This design was run with modified .lib files in place of the original ASAP7 PDK's. Gate delays, capacitances and power were changed (see the excerpt below), so these are not the results of the original ASAP7. The PDK's .lef, .gds and wire RC files are unchanged.

File: src/rtl/seven_segment_encoder.sv
// Recovers a hex digit from an active-low 7-segment pattern once it has been stable,
// and offers it on a valid/ready output with pattern-error and overrun reporting.
module seven_segment_encoder #(
    parameter int STABLE_CYCLES = 4
) (
    input  logic       clk,
    input  logic       rst,
    input  logic [6:0] seg_in,
    input  logic       code_ready,
    output logic [3:0] code_out,
    output logic       code_valid,
    output logic       pattern_err,
    output logic       overrun,
    output logic       fsm_state
);

    // Output handshake: a digit transfers on every rising edge where code_valid
    // and code_ready are both high; code_out/code_valid stay put until then,
    // and code_ready has no effect while code_valid is low.

    localparam logic       TRACK   = 1'b0;
    localparam logic       HOLD    = 1'b1;
    localparam logic [6:0] BLANK   = 7'h7F;
    localparam logic [7:0] CNT_MAX = 8'(STABLE_CYCLES - 1);

    logic       state;
    logic [6:0] seg_q;
    logic [6:0] last_pat;
    logic [7:0] cnt;
    logic       changed;
    logic       qualify;
    logic [4:0] dec;

    // Returns {legal, digit}; legal is low for blank and all unlisted patterns.
    function automatic logic [4:0] decode(input logic [6:0] p);
        case (p)
            7'h01:   decode = {1'b1, 4'h0};
            7'h4F:   decode = {1'b1, 4'h1};
            7'h12:   decode = {1'b1, 4'h2};
            7'h06:   decode = {1'b1, 4'h3};
            7'h4C:   decode = {1'b1, 4'h4};
            7'h24:   decode = {1'b1, 4'h5};
            7'h20:   decode = {1'b1, 4'h6};
            7'h0F:   decode = {1'b1, 4'h7};
            7'h00:   decode = {1'b1, 4'h8};
            7'h04:   decode = {1'b1, 4'h9};
            7'h08:   decode = {1'b1, 4'hA};
            7'h60:   decode = {1'b1, 4'hB};
            7'h31:   decode = {1'b1, 4'hC};
            7'h42:   decode = {1'b1, 4'hD};
            7'h30:   decode = {1'b1, 4'hE};
            7'h38:   decode = {1'b1, 4'hF};
            default: decode = 5'b0_0000;
        endcase
    endfunction

    assign changed   = (seg_in != seg_q);
    assign qualify   = !changed && (cnt == CNT_MAX) && (seg_q != last_pat);
    assign dec       = decode(seg_q);
    assign fsm_state = state;

    always_ff @(posedge clk or posedge rst) begin
        if (rst) begin
            state       <= TRACK;
            seg_q       <= BLANK;
            last_pat    <= BLANK;
            cnt         <= 8'd0;
            code_out    <= 4'd0;
            code_valid  <= 1'b0;
            pattern_err <= 1'b0;
            overrun     <= 1'b0;
        end else begin
            pattern_err <= 1'b0;
            if (changed) begin
                seg_q <= seg_in;
                cnt   <= 8'd0;
            end else if (cnt != CNT_MAX) begin
                cnt <= cnt + 8'd1;
            end

            case (state)
                TRACK: begin
                    if (qualify) begin
                        last_pat <= seg_q;
                        if (dec[4]) begin
                            code_out   <= dec[3:0];
                            code_valid <= 1'b1;
                            state      <= HOLD;
                        end else if (seg_q != BLANK) begin
                            pattern_err <= 1'b1;
                        end
                    end
                end
                HOLD: begin
                    if (changed) overrun <= 1'b1;
                    // Acceptance restarts the stability window from this edge.
                    if (code_valid && code_ready) begin
                        code_valid <= 1'b0;
                        cnt        <= 8'd0;
                        state      <= TRACK;
                    end
                end
                default: state <= TRACK;
            endcase
        end
    end

endmodule

File: config.mk
export PLATFORM = asap7
export DESIGN_NAME = seven_segment_encoder
export DESIGN_NICKNAME = d
export VERILOG_FILES = /design/src/rtl/seven_segment_encoder.sv
export SDC_FILE = /design/constraint.sdc
export NUM_CORES = 1
export LEC_CHECK = 0
export ABC_AREA = 1
export ABC_CLOCK_PERIOD_IN_PS = 317
export BC_NLDM_LIB_FILES = /design/modified/asap7sc7p5t_AO_RVT_FF_nldm_211120.lib /design/modified/asap7sc7p5t_INVBUF_RVT_FF_nldm_220122.lib /design/modified/asap7sc7p5t_OA_RVT_FF_nldm_211120.lib /design/modified/asap7sc7p5t_SIMPLE_RVT_FF_nldm_211120.lib /design/modified/asap7sc7p5t_SEQ_RVT_FF_nldm_220123.lib
export BUFFER_PORTS_ARGS = -buffer_cell BUFx4_ASAP7_75t_R
export CORE_UTILIZATION = 55
export CORNER = BC
export DETAILED_ROUTE_END_ITERATION = 8
export PLACE_DENSITY = 0.75
export SYNTH_ARGS = -nofsm -noshare
export SYNTH_HDL_FRONTEND = slang
export SYNTH_SLANG_ARGS = --single-unit
File: constraint.sdc
# times in ps, capacitances in fF
create_clock -name clk -period 317 [get_ports clk]
set_input_delay 15.85 -clock clk [delete_from_list [all_inputs] [get_ports clk]]
set_output_delay 15.85 -clock clk [all_outputs]
set_load 1 [all_outputs]
File: asap7_excerpts/config.mk
# Some lines of asap7/config.mk
# A value set with ?= is a default, which the design's own settings replace.
export DONT_USE_CELLS          = *x1p*_ASAP7* *xp*_ASAP7*
export DONT_USE_CELLS          += SDF* ICG*
export MIN_ROUTING_LAYER       ?= M2
export MIN_CLK_ROUTING_LAYER   ?= M4
export MAX_ROUTING_LAYER       ?= M7
File: asap7_excerpts/tech.lef
# Some lines of asap7/lef/asap7_tech_1x_201209.lef
LAYER M2
  TYPE ROUTING ;
  DIRECTION HORIZONTAL ;
  WIDTH 0.018 ;
  PITCH 0.045 0.036 ;
END M2
LAYER M3
  TYPE ROUTING ;
  DIRECTION VERTICAL ;
  PITCH 0.036 ;
  WIDTH 0.018 ;
END M3
LAYER M4
  TYPE ROUTING ;
  DIRECTION HORIZONTAL ;
  PITCH 0.048 ;
  WIDTH 0.024 ;
END M4
LAYER M5
  TYPE ROUTING ;
  DIRECTION VERTICAL ;
  PITCH 0.048 ;
  WIDTH 0.024 ;
END M5
LAYER M6
  TYPE ROUTING ;
  DIRECTION HORIZONTAL ;
  PITCH 0.064 ;
  WIDTH 0.032 ;
END M6
LAYER M7
  TYPE ROUTING ;
  DIRECTION VERTICAL ;
  PITCH 0.064 ;
  WIDTH 0.032 ;
  TYPE ROUTING ;
  DIRECTION VERTICAL ;
END M7
# Some lines of asap7/lef/asap7sc7p5t_28_R_1x_220121a.lef
SITE asap7sc7p5t
  CLASS CORE ;
  SIZE 0.054 BY 0.270 ;
END asap7sc7p5t
File: asap7_excerpts/setRC.tcl
# Some lines of asap7/setRC.tcl
# Resistance in kohm and capacitance in fF, per um of wire. Final timing uses extracted values instead.
set_layer_rc -layer M2 -resistance 4.62311E-02 -capacitance 1.84542E-01
set_layer_rc -layer M3 -resistance 3.63251E-02 -capacitance 1.53955E-01
set_layer_rc -layer M4 -resistance 2.03083E-02 -capacitance 1.89434E-01
set_layer_rc -layer M5 -resistance 1.93005E-02 -capacitance 1.71593E-01
set_layer_rc -layer M6 -resistance 1.18619E-02 -capacitance 1.76146E-01
set_layer_rc -layer M7 -resistance 1.25311E-02 -capacitance 1.47030E-01
set_wire_rc -signal -resistance 3.23151E-02 -capacitance 1.73323E-01
set_wire_rc -clock -resistance 5.13971E-02 -capacitance 1.44549E-01
File: asap7_excerpts/modified/cells.lib
/* modified .lib (not the original values) */
/* Excerpt of the modified library that the flow read. Cells: for some kinds of gate, the type with
   the most instances after synthesis. Some cells of the worst setup path after layout are included.
   Some of that path's arcs have their delay table, with only the index points near the path's slews
   and loads. Of an arc's conditions, only those that set its delay on the path are kept. The other
   tables are samples, cut to their first index points. Units and nominal conditions, the same in
   each file, are given once. Everything else is left out. */
/* /design/modified/asap7sc7p5t_AO_RVT_FF_nldm_211120.lib (modified) */
library (asap7sc7p5t_AO_RVT_FF_nldm_211120) {
  delay_model : table_lookup;
  capacitive_load_unit (1,ff);
  leakage_power_unit : "1pW";
  time_unit : "1ps";
  voltage_unit : "1V";
  nom_voltage : 0.77;
  lu_table_template (delay_template_7x7_x1) {
    variable_1 : input_net_transition;
    variable_2 : total_output_net_capacitance;
  }
  cell (AO21x1_ASAP7_75t_R) {
    area : 0.08748;
    leakage_power () {
      value : 155.009;
    }
    pin (Y) {
      direction : output;
      function : "(A1 * A2) + (B)";
    }
    pin (A1) {
      direction : input;
      capacitance : 0.669609;
    }
    pin (A2) {
      direction : input;
      capacitance : 0.684907;
    }
    pin (B) {
      direction : input;
      capacitance : 0.68522;
    }
  }
  cell (AO21x2_ASAP7_75t_R) {
    area : 0.10206;
    pin (Y) {
      direction : output;
      function : "(A1 * A2) + (B)";
      timing () {
        related_pin : "B";
        timing_sense : positive_unate;
        timing_type : combinational;
        when : "(!A1 * !A2)";
        cell_rise (delay_template_7x7_x1) {
          index_1 ("10, 20");
          index_2 ("1.44, 2.88, 5.76");
          values ( \
            "14.2573, 16.6019, 20.9265", \
            "17.1225, 19.4547, 23.7767" \
          );
        }
      }
    }
    pin (A1) {
      direction : input;
      capacitance : 0.669206;
    }
    pin (A2) {
      direction : input;
      capacitance : 0.686403;
    }
    pin (B) {
      direction : input;
      capacitance : 0.686676;
    }
  }
}
/* /design/modified/asap7sc7p5t_INVBUF_RVT_FF_nldm_220122.lib (modified) */
library (asap7sc7p5t_INVBUF_RVT_FF_nldm_211120) {
  lu_table_template (delay_template_7x7_x1) {
    variable_1 : input_net_transition;
    variable_2 : total_output_net_capacitance;
  }
  cell (BUFx2_ASAP7_75t_R) {
    area : 0.0729;
    leakage_power () {
      value : 134.817;
    }
    pin (Y) {
      direction : output;
      function : "A";
      timing () {
        related_pin : "A";
        timing_sense : positive_unate;
        timing_type : combinational;
        cell_rise (delay_template_7x7_x1) {
          index_1 ("5, 10, 20");
          index_2 ("1.44, 2.88");
          values ( \
            "10.0097, 11.8137", \
            "11.2125, 13.0119", \
            "13.344, 15.1322" \
          );
        }
      }
    }
    pin (A) {
      direction : input;
      capacitance : 0.530879;
    }
  }
  cell (INVx1_ASAP7_75t_R) {
    area : 0.04374;
    leakage_power () {
      value : 47.2935;
    }
    pin (Y) {
      direction : output;
      function : "!A";
    }
    pin (A) {
      direction : input;
      capacitance : 0.847808;
    }
  }
  cell (INVx3_ASAP7_75t_R) {
    area : 0.0729;
    pin (Y) {
      direction : output;
      function : "!A";
      timing () {
        related_pin : "A";
        timing_sense : negative_unate;
        timing_type : combinational;
        cell_fall (delay_template_7x7_x1) {
          index_1 ("10, 20, 40, 80");
          index_2 ("11.52, 23.04");
          values ( \
            "15.3159, 25.5581", \
            "19.0519, 29.2434", \
            "24.7561, 36.6861", \
            "32.0879, 47.7872" \
          );
        }
      }
    }
    pin (A) {
      direction : input;
      capacitance : 2.42972;
    }
  }
}
/* /design/modified/asap7sc7p5t_OA_RVT_FF_nldm_211120.lib (modified) */
library (asap7sc7p5t_OA_RVT_FF_nldm_211120) {
  lu_table_template (delay_template_7x7_x1) {
    variable_1 : input_net_transition;
    variable_2 : total_output_net_capacitance;
  }
  cell (OAI21x1_ASAP7_75t_R) {
    area : 0.11664;
    leakage_power () {
      value : 93.4061;
    }
    pin (Y) {
      direction : output;
      function : "(!A1 * !A2) + (!B)";
      timing () {
        related_pin : "A1";
        timing_sense : negative_unate;
        timing_type : combinational;
        cell_rise (delay_template_7x7_x1) {
          index_1 ("5, 10, 20");
          index_2 ("0.72, 1.44");
          values ( \
            "10.75, 13.4515", \
            "12.8726, 15.5317", \
            "16.4151, 19.704" \
          );
        }
      }
    }
    pin (A1) {
      direction : input;
      capacitance : 1.47466;
    }
    pin (A2) {
      direction : input;
      capacitance : 1.28391;
    }
    pin (B) {
      direction : input;
      capacitance : 1.64088;
    }
  }
}
/* /design/modified/asap7sc7p5t_SIMPLE_RVT_FF_nldm_211120.lib (modified) */
library (asap7sc7p5t_SIMPLE_RVT_FF_nldm_250407) {
  lu_table_template (delay_template_7x7) {
    variable_1 : input_net_transition;
    variable_2 : total_output_net_capacitance;
  }
  power_lut_template (power_template_7x7) {
    variable_1 : input_transition_time;
    variable_2 : total_output_net_capacitance;
  }
  cell (AND2x2_ASAP7_75t_R) {
    area : 0.08748;
    cell_leakage_power : 177.296;
    leakage_power () {
      value : 177.296;
    }
    pin (Y) {
      direction : output;
      function : "(A * B)";
      timing () {
        related_pin : "A";
        timing_sense : positive_unate;
        timing_type : combinational;
        cell_rise (delay_template_7x7) {
          index_1 ("5, 10");
          index_2 ("1.44, 2.88, 5.76");
          values ( \
            "19.4975, 22.8361, 28.5951", \
            "20.7989, 24.1343, 29.8858" \
          );
        }
      }
    }
    pin (A) {
      direction : input;
      capacitance : 0.576838;
    }
    pin (B) {
      direction : input;
      capacitance : 0.588551;
    }
  }
  cell (NAND2x1_ASAP7_75t_R) {
    area : 0.08748;
    cell_leakage_power : 115.376;
    leakage_power () {
      value : 115.376;
    }
    pin (Y) {
      direction : output;
      function : "(!A) + (!B)";
      timing () {
        related_pin : "A";
        timing_sense : negative_unate;
        timing_type : combinational;
        cell_rise (delay_template_7x7) {
          index_1 ("10, 20, 40");
          index_2 ("0.72, 1.44");
          values ( \
            "9.39398, 11.4082", \
            "12.2943, 14.6909", \
            "16.4925, 19.5726" \
          );
        }
      }
      internal_power () {
        related_pin : "B";
        rise_power (power_template_7x7) {
          index_1 ("5, 10, 20");
          index_2 ("0.72, 1.44, 2.88");
          values ( \
            "0.295251, 0.322805, 0.348016", \
            "0.269286, 0.293192, 0.320998", \
            "0.260107, 0.274408, 0.293594" \
          );
        }
      }
    }
    pin (A) {
      direction : input;
      capacitance : 1.3703;
    }
    pin (B) {
      direction : input;
      capacitance : 1.3723;
    }
  }
  cell (NOR2x1_ASAP7_75t_R) {
    area : 0.08748;
    cell_leakage_power : 62.8459;
    leakage_power () {
      value : 62.8459;
    }
    pin (Y) {
      direction : output;
      function : "(!A * !B)";
      timing () {
        related_pin : "B";
        timing_sense : negative_unate;
        timing_type : combinational;
        cell_rise (delay_template_7x7) {
          index_1 ("40, 80");
          index_2 ("0.72, 1.44, 2.88");
          values ( \
            "13.2105, 17.3717, 24.0777", \
            "16.7807, 22.2287, 31.0816" \
          );
        }
      }
      internal_power () {
        related_pin : "B";
        rise_power (power_template_7x7) {
          index_1 ("5, 10, 20");
          index_2 ("0.72, 1.44, 2.88");
          values ( \
            "0.483705, 0.494883, 0.503874", \
            "0.471276, 0.480547, 0.492764", \
            "0.46908, 0.473784, 0.481575" \
          );
        }
      }
    }
    pin (A) {
      direction : input;
      capacitance : 1.39448;
    }
    pin (B) {
      direction : input;
      capacitance : 1.41336;
    }
  }
  cell (OR2x2_ASAP7_75t_R) {
    area : 0.08748;
    pin (Y) {
      direction : output;
      function : "(A) + (B)";
      timing () {
        related_pin : "A";
        timing_sense : positive_unate;
        timing_type : combinational;
        cell_rise (delay_template_7x7) {
          index_1 ("10, 20");
          index_2 ("2.88, 5.76");
          values ( \
            "15.8284, 19.4475", \
            "18.3875, 21.9969" \
          );
        }
      }
    }
    pin (A) {
      direction : input;
      capacitance : 0.505225;
    }
    pin (B) {
      direction : input;
      capacitance : 0.503397;
    }
  }
  cell (OR4x1_ASAP7_75t_R) {
    area : 0.10206;
    cell_leakage_power : 66.9243;
    leakage_power () {
      value : 66.9243;
    }
    pin (Y) {
      direction : output;
      function : "(A) + (B) + (C) + (D)";
    }
    pin (A) {
      direction : input;
      capacitance : 0.578098;
    }
    pin (B) {
      direction : input;
      capacitance : 0.540008;
    }
    pin (C) {
      direction : input;
      capacitance : 0.538854;
    }
    pin (D) {
      direction : input;
      capacitance : 0.55479;
    }
  }
  cell (TIEHIx1_ASAP7_75t_R) {
    area : 0.04374;
    cell_leakage_power : 0.89944;
    leakage_power () {
      value : 0.89944;
    }
    pin (H) {
      direction : output;
      function : "1";
    }
  }
  cell (XNOR2x1_ASAP7_75t_R) {
    area : 0.17496;
    cell_leakage_power : 137.143;
    leakage_power () {
      value : 137.143;
    }
    pin (Y) {
      direction : output;
      function : "(A * B) + (!A * !B)";
    }
    pin (A) {
      direction : input;
      capacitance : 1.79891;
    }
    pin (B) {
      direction : input;
      capacitance : 1.81819;
    }
  }
  cell (XOR2x1_ASAP7_75t_R) {
    area : 0.17496;
    pin (Y) {
      direction : output;
      function : "(A * !B) + (!A * B)";
      timing () {
        related_pin : "B";
        timing_sense : positive_unate;
        timing_type : combinational;
        when : "!A";
        cell_fall (delay_template_7x7) {
          index_1 ("20, 40, 80, 160");
          index_2 ("0.72, 1.44");
          values ( \
            "22.0766, 23.6095", \
            "27.2568, 28.8463", \
            "34.683, 36.3719", \
            "45.4258, 47.2839" \
          );
        }
      }
    }
    pin (A) {
      direction : input;
      capacitance : 1.81948;
    }
    pin (B) {
      direction : input;
      capacitance : 1.8157;
    }
  }
}
/* /design/modified/asap7sc7p5t_SEQ_RVT_FF_nldm_220123.lib (modified) */
library (asap7sc7p5t_SEQ_RVT_FF_nldm_220123) {
  lu_table_template (delay_template_7x7) {
    variable_1 : input_net_transition;
    variable_2 : total_output_net_capacitance;
  }
  power_lut_template (passive_power_template_7x1) {
    variable_1 : input_transition_time;
  }
  cell (DFFASRHQNx1_ASAP7_75t_R) {
    area : 0.37908;
    leakage_power () {
      value : 181.137;
    }
    pin (QN) {
      direction : output;
      function : "IQN";
      timing () {
        related_pin : "CLK";
        timing_sense : non_unate;
        timing_type : rising_edge;
        cell_fall (delay_template_7x7) {
          index_1 ("10, 20, 40");
          index_2 ("5.76, 11.52, 23.04");
          values ( \
            "73.5646, 93.2943, 128.485", \
            "77.1271, 96.8534, 132.037", \
            "82.3918, 102.13, 137.357" \
          );
        }
      }
    }
    pin (CLK) {
      direction : input;
      capacitance : 0.442774;
      internal_power () {
        when : "(!D * !RESETN * !SETN * !QN)";
        rise_power (passive_power_template_7x1) {
          index_1 ("5, 10, 20");
          values ( \
            "0.364605, 0.359329, 0.354219" \
          );
        }
      }
    }
    pin (D) {
      direction : input;
      capacitance : 0.548618;
    }
    pin (RESETN) {
      direction : input;
      capacitance : 0.70656;
    }
    pin (SETN) {
      direction : input;
      capacitance : 1.02472;
    }
    ff (IQN,IQNN) {
      clear : "!SETN";
      clocked_on : "CLK";
      next_state : "!D";
      preset : "!RESETN";
    }
  }
}
The following results are with the modified .lib, not the original.
Word-level counts from Yosys, hierarchy flattened
Index checks and enable logic that the tools add are counted.
{"block": "classes", "muxes": 17, "reduce_logical": 9, "n_eq_ne": 23, "n_bitwise": 1, "div_mod_pow": 0, "shifts": 0, "order_cmp": 0, "mul": 0, "n_addsub": 1}
{"cell": "$pmux 5 s16", "count": 1}
{"cell": "$eq 7x6->1 const B", "count": 5}
{"cell": "$mux 8", "count": 4}
{"cell": "$eq 7x7->1 const B", "count": 4}
{"cell": "$eq 7x3->1 const B", "count": 2}
{"cell": "$eq 7x4->1 const B", "count": 2}
{"cell": "$ne 7x7->1", "count": 2}
{"cell": "$mux 1", "count": 10}
{"cell": "$add 8x1->8 const B", "count": 1}
{"cell": "$eq 8x2->1 const B", "count": 1}
{"cell": "$ne 8x2->1 const B", "count": 1}
{"cell": "$eq 7x1->1 const B", "count": 1}
{"cell": "$eq 7x5->1 const B", "count": 1}
{"cell": "$logic_not 7->1", "count": 1}
{"cell": "$ne 7x7->1 const B", "count": 1}
{"cell": "$reduce_and 3->1", "count": 2}
{"cell": "$ne 2x2->1 const B", "count": 2}
{"cell": "$pmux 1 s2", "count": 2}
{"cell": "$reduce_and 2->1", "count": 2}
{"cell": "$logic_and 1x1->1", "count": 3}
{"cell": "$ne 2x1->1 const B", "count": 1}
{"cell": "$logic_not 1->1", "count": 1}
{"cell": "$not 1->1", "count": 1}
{"block": "word_totals", "latchBits": 0, "mem_bits_rw": 0, "rom_bits": 0, "regBits": 30, "mem_count": 0, "out_inout_bits": 8}

Depth between registers and ports, before layout
{"block": "depth", "ltp_word": 6, "ltp_mapped": 11}

Worst setup path after synthesis
Ideal clock, no wire load.
{"block": "synth_timing", "path_kind": "register to register", "startpoint": "register cnt[6]", "endpoint": "register last_pat[3]", "path_stages_with_launch": 10, "setup_slack_ps": 85.6, "t_arrival_ps": 212.8, "setup_time_ps": 18.6, "period_less_slack_ps": 231.4, "cell_sequence": "DFFASRHQNx1 NAND2x1 NOR2x1 NAND2x1 NOR2x1 NAND3x1 INVx3 BUFx6f NOR2x1 AO21x2"}
{"block": "synth_between", "elab_chain_len": 4}
{"item": "start: declaration", "line": "29", "text": "logic [7:0] cnt;"}
{"item": "start signal: assignment", "line": "78", "text": "cnt <= cnt + 8'd1;"}
{"item": "$eq 8x2->1", "line": "58", "text": "assign qualify = !changed && (cnt == CNT_MAX) && (seg_q != last_pat);"}
{"item": "$logic_and 1x1->1 (2 in a row)", "line": "58"}
{"item": "$reduce_and 2->1 (no line)"}
{"item": "end signal: assignment", "line": "84", "text": "last_pat <= seg_q;"}
{"item": "end: declaration", "line": "28", "text": "logic [6:0] last_pat;"}
No other way between the ends.
A chain may end at the register's enable or synchronous reset.

Worst setup path in the final report
{"block": "layout_timing", "startpoint": "register seg_q[3]", "endpoint": "register last_pat[3]"}
{"block": "layout_between", "elab_chain_len": 5, "elab_cells_between_ends": 6, "cone_classes": "eq/ne: 2; reduce/logical: 4"}
{"item": "start: declaration", "line": "27", "text": "logic [6:0] seg_q;"}
{"item": "start signal: assignment", "line": "75", "text": "seg_q <= seg_in;"}
{"item": "$ne 7x7->1", "line": "57", "text": "assign changed = (seg_in != seg_q);"}
{"item": "$logic_not 1->1", "line": "58"}
{"item": "$logic_and 1x1->1 (2 in a row)", "line": "58"}
{"item": "$reduce_and 2->1 (no line)"}
Parallel ways exist; a longest one is shown, timed or not.

The excerpt's cells in the synthesized netlist
{"cell": "NAND2x1", "count": 35, "total_area_um2": 3.062}
{"cell": "DFFASRHQNx1", "count": 30, "total_area_um2": 11.372}
{"cell": "NOR2x1", "count": 24, "total_area_um2": 2.100}
{"cell": "INVx1", "count": 12, "total_area_um2": 0.525}
{"cell": "OR4x1", "count": 11, "total_area_um2": 1.123}
{"cell": "OR2x2", "count": 10, "total_area_um2": 0.875}
{"cell": "BUFx2", "count": 10, "total_area_um2": 0.729}
{"cell": "XNOR2x1", "count": 9, "total_area_um2": 1.575}
{"cell": "OAI21x1", "count": 7, "total_area_um2": 0.816}
{"cell": "AO21x1", "count": 6, "total_area_um2": 0.525}
{"cell": "XOR2x1", "count": 4, "total_area_um2": 0.700}
{"cell": "AO21x2", "count": 3, "total_area_um2": 0.306}
{"cell": "AND2x2", "count": 3, "total_area_um2": 0.262}
{"cell": "INVx3", "count": 1, "total_area_um2": 0.073}
{"cell": "TIEHIx1", "count": 1, "total_area_um2": 0.044}
{"cell": "types not in the excerpt (20)", "count": 52, "total_area_um2": 7.567}
{"cell": "total", "count": 218, "total_area_um2": 31.653}

Worst setup path after layout, arc by arc
Extracted parasitics: loads include the wires, and delays are computed at the effective capacitance, not at the whole load.
{"block": "layout_launch", "path_kind": "register to register", "launch_clock_arrival_ps": 26.8}
{"cell": "DFFASRHQNx1", "pins": "CLK -> QN", "edge_in_out": "rise -> fall", "wire_delay_in_ps": 0.0, "in_slew_ps": 14.9, "load_fF": 5.80, "arc_delay_ps": 75.1, "out_arrival_ps": 102.0}
{"cell": "XOR2x1", "pins": "B -> Y", "edge_in_out": "fall -> fall", "wire_delay_in_ps": 0.5, "in_slew_ps": 53.2, "load_fF": 1.38, "arc_delay_ps": 31.2, "out_arrival_ps": 133.7}
{"cell": "NAND2x1", "pins": "A -> Y", "edge_in_out": "fall -> rise", "wire_delay_in_ps": 0.1, "in_slew_ps": 21.9, "load_fF": 1.10, "arc_delay_ps": 14.0, "out_arrival_ps": 147.7}
{"cell": "OR2x2", "pins": "A -> Y", "edge_in_out": "rise -> rise", "wire_delay_in_ps": 0.1, "in_slew_ps": 14.8, "load_fF": 3.10, "arc_delay_ps": 17.2, "out_arrival_ps": 165.0}
{"cell": "NOR2x2", "pins": "B -> Y", "edge_in_out": "rise -> fall", "wire_delay_in_ps": 0.4, "in_slew_ps": 11.4, "load_fF": 7.68, "arc_delay_ps": 16.6, "out_arrival_ps": 182.1}
{"cell": "NAND3x1", "pins": "A -> Y", "edge_in_out": "fall -> rise", "wire_delay_in_ps": 2.2, "in_slew_ps": 30.6, "load_fF": 4.52, "arc_delay_ps": 25.8, "out_arrival_ps": 210.1}
{"cell": "INVx3", "pins": "A -> Y", "edge_in_out": "rise -> fall", "wire_delay_in_ps": 0.4, "in_slew_ps": 38.3, "load_fF": 16.37, "arc_delay_ps": 27.1, "out_arrival_ps": 237.6}
{"cell": "NOR2x1", "pins": "B -> Y", "edge_in_out": "fall -> rise", "wire_delay_in_ps": 4.9, "in_slew_ps": 46.0, "load_fF": 0.96, "arc_delay_ps": 15.2, "out_arrival_ps": 257.7}
{"cell": "AO21x2", "pins": "B -> Y", "edge_in_out": "rise -> rise", "wire_delay_in_ps": 0.1, "in_slew_ps": 19.5, "load_fF": 0.86, "arc_delay_ps": 16.0, "out_arrival_ps": 273.8}
{"block": "layout_path_end", "t_arrival_ps": 273.9, "required_ps": 329.0, "setup_slack_ps": 55.1}

The following results are with the modified .lib, not the original.
==> results by stage <==
Setup path:
- The type of element capturing the critical path is a flop.
- The largest fanout of any net on the critical path is 14.
- The buffer and inverter count on the worst path is 1.
- On the worst path, the slowest cell contributes a delay of between 70 and 80 ps.
- The required arrival time at the worst endpoint is 329 ps.
- The cell type of the slowest stage on the worst timing path is DFFASRHQNx1.
- The critical setup path kind is reg -> reg.
- The startpoint kind of the worst setup timing path is a flop.
- The top cell family by delay on the critical path is simple AND/OR/NAND/NOR gates.
- Walking the worst path, the cells encountered are XOR2x1 > NAND2x1 > OR2x2 > NOR2x2 > NAND3x1 > INVx3 > NOR2x1 > AO21x2.
- The data arrival time of the critical path is 274 ps.

Synth:
- The compound-gate portion of the synthesized area is roughly 6.8%.
- The synthesized area per cell is 0.145 sq um.
- The synthesized netlist devotes 9.72% of its cell area to XOR and XNOR gates.
- For this run, the number of Yosys warnings is 1.
- Synthesis inferred 30 register bits.
- By area, the combinational part of the netlist is dominated by simple AND/OR/NAND/NOR gates.
- The number of instances in the synthesized netlist is 218.
- The simple logic cell fraction of the synthesized area is 35.7%.
- The number of distinct library cell variants in the gate-level netlist after synthesis is 35.
- The share of synthesized area occupied by flip-flops and latches is between 30% and 40%.
- The area of the mapped netlist is approximately 32 sq um.
- The post-synthesis adder-cell area fraction is 0%.

STA:
- Setup repair after global routing left no endpoint under its margin.
- The clock period minus final worst setup slack is 262 ps.
- Setup violations remaining at the end of the flow were counted as 0.
- The total count of hold-check failures in the final report was 0.
- The max-slew headroom at the worst pin is 47.3%.
- At the pin with the least slew margin, the transition time is around 170 ps.
- The worst setup slack after layout is 55.1 ps.
- After routing, the total negative slack on setup checks comes to 0 ps.
- Derived from the worst setup path, the maximum achievable clock frequency is 3820 MHz.
- The portion of the clock cycle consumed by the worst path in the final layout is approximately 83%.
- The final setup skew is 2.07 ps.
- The final max-slew violation count was 0.

Final layout:
- The most common library cell in the layout ignoring fill and taps is NAND2x1.
- The top cell types in the final layout, fill and taps aside, are NAND2x1 (35), DFFASRHQNx1 (30), TIEHIx1 (30), NOR2x1 (24), BUFx2 (20).
- The layout overhead on the synthesized area is 14.7%.
- The diode insertion count for antenna repair is 0.
- The fraction of layout cells with a size suffix above 1 is approximately a third.
- At the end of the flow, the number of nets in the layout was between 200 and 300.

Detailed routing:
- Summed over all nets, wire length on M4 after detailed routing comes to 30 um.
- For this block, the initial DRC count from the detailed router was 10.
- The length of the first detailed-routing pass in iterations is 3.
- Wires add up to 439 um.
- In the routed design, unresolved DRC markers number 0.
- Signal routing reaches up to M5.
- The total length of routed M3 wires is 226 um.
- After detailed routing, the wire length on M2 is 169 um.
- The remaining antenna violation count after routing is 0.
- The routed wirelength normalized by instance count is roughly 1.3 um.
- The total number of vias is around 1800.
- Dividing the detail-routed via count by the number of cells gives 5.50.

Die:
- The number of standard-cell rows in the floorplan is 27.
- The die is 9.59 um wide.
- The starting density of the core is 57.4%.
- The core area is around 55 sq um.
- The die covers 91.9 sq um.
- Measured along the y axis, the die boundary spans 9.59 um.
- For this design the top-level I/O count stands at 18.

Clock network:
- The H-tree generated during clock tree synthesis spans 2 levels.
- The clock drives 30 sinks.
- The CTS tree is done.
- After clock tree synthesis, the clock-pin slew on the worst setup and hold paths is approximately 15 ps.
- The clock root buffer is BUFx2.
- In this run the deepest clock path goes through 2 buffers.
- The source-to-sink clock delay at the later pin of the worst-skew pair is around 27 ps.
- The total CTS buffers is 5.

Run:
- Max-cap violations in this run came to 0.

Global routing:
- The maximum number of pins on one net before global-route repair is 23.
- Summed over all layers, the global routing overflow is 0.
- The via count of the first global-routing pass is 1771.
- The global router's overall resource usage is 6.73%.
- The first global-routing pass estimated between 700 and 800 um of wire.

Placement:
- Prior to clock tree synthesis, the placed netlist has a worst setup slack of 59.9 ps.
- The quantity of I/O buffers inserted on ports is 17.
- The HPWL after detailed placement is 356 um.
- The congestion estimate from routability-driven global placement came to 0.554.

Pwr:
- The power per standard cell area is 7930 nW/um^2.
- Overall power consumption after layout is estimated at 0.000288 W.
- IR analysis of the VDD net gives a maximum drop of 3.58 mV.
- The analysis attributes to cell leakage a power of 27.9 nW.

Worst hold path:
- In this run the worst hold path is classified as in -> reg.

Run status:
- The run finished with clean final reports.
## through the flow
| stage | util (%) | std cells | instance area, sq um | hold WS, ps |
|---|---|---|---|---|
| floorplan | - | 247 | 32.9 | 11.7 |
| global placement | 62.5 | 308 | 34.5 | 17.1 |
| detailed placement | 62.5 | 308 | 34.5 | 17.2 |
| CTS | 65.9 | 330 | 36.3 | 3.08 |
| global route | 65.9 | 330 | 36.3 | 1.72 |
| finish | 65.9 | 330 | 36.3 | 3.86 |
## final timing paths
| kind | from | end | slack, ps | depth (start not counted) |
|---|---|---|---|---|
| worst min-delay path | seg_in[2] | seg_q[2]$_DFFE_PP1P_ | 4 | 3 |
| min in group asynchronous | rst | cnt[7]$_DFF_PP0_ | 23 | 2 |
| worst max register to register | seg_q[3]$_DFFE_PP1P_ | last_pat[3]$_DFFE_PP1P_ | 55 | 8 |
| worst min register to register | code_out[1]$_DFFE_PP0P_ | code_out[1]$_DFFE_PP0P_ | 52 | 1 |
| max in group asynchronous | rst | last_pat[5]$_DFFE_PP1P_ | 221 | 2 |
| worst max-delay path | seg_q[3]$_DFFE_PP1P_ | last_pat[3]$_DFFE_PP1P_ | 55 | 8 |
## metal layers
layer	track usage [%]	up-vias
M7	0	-
M6	0	0
M5	1.95	0
M4	2.42	16
M3	14.0	59
M2	14.4	1006
M1	-	735
## logic make-up (layout without fill, tap and decap cells)
logic type,count (synthesis),in the layout
XOR/XNOR,18,18
buffers and inverters,39,68
other,1,30
AND/OR/NAND/NOR,110,110
flip-flops,30,30
AO/OA/AOI/OAI,20,20
## registers in the layout, indices dropped and copies added, names as in the netlist
name / flops
cnt: 8
last_pat: 7
seg_q: 7
code_out: 4
code_valid: 1
fsm_state: 1
overrun: 1
pattern_err: 1
## where the power goes
part	switching [W]	internal [W]
combinational	0.0000312	0.0000229
clock	0.0000444	0.0000738
sequential	0.00000139	0.000114
## timing repair
item / in CTS / in global routing
hold buffers: 14 / 0
setup buffers: 0 / 0
hold endpoints to repair: 7 / 0
endpoints found under the setup margin: 0 / 0
gates resized for setup: 0 / 0
## worst register-to-register path, stage by stage (launching register included)
cell,delay [ps]
DFFASRHQNx1,75
XOR2x1,32
NAND2x1,14
OR2x2,17
NOR2x2,17
NAND3x1,28
INVx3,27
NOR2x1,20
AO21x2,16
## synth_stat cells, drive strengths merged
| cell | count | area, sq um |
|---|---|---|
| AO21 | 9 | 0.831 |
| AOI211 | 1 | 0.175 |
| XOR2 | 5 | 0.860 |
| OR2 | 11 | 1.05 |
| OA21 | 1 | 0.102 |
| NOR2 | 30 | 2.97 |
| AOI21 | 2 | 0.233 |
| AND2 | 3 | 0.262 |
| AND4 | 1 | 0.102 |
| BUF | 19 | 2.57 |
| AND5 | 2 | 0.233 |
| OR3 | 1 | 0.0875 |
| TIEHI | 1 | 0.0437 |
| AND3 | 2 | 0.175 |
| XNOR2 | 13 | 2.22 |
| DFFASRHQN | 30 | 11.4 |
| INV | 20 | 1.15 |
| OAI21 | 7 | 0.816 |
| NAND2 | 43 | 4.23 |
| OR4 | 12 | 1.24 |
| NAND3 | 5 | 0.933 |
## area by class of cell
| type | count | area, sq um |
|---|---|---|
| tie | 30 | 1.31 |
| clock buffer | 8 | 0.846 |
| fill | 295 | 18.8 |
| sequential | 30 | 11.4 |
| tap | 54 | 1.57 |
| timing repair buffer | 40 | 3.54 |
| multi-input combinational | 148 | 16.5 |
| inverter | 20 | 1.15 |
Note: power is estimated with default switching activity, not from simulation.
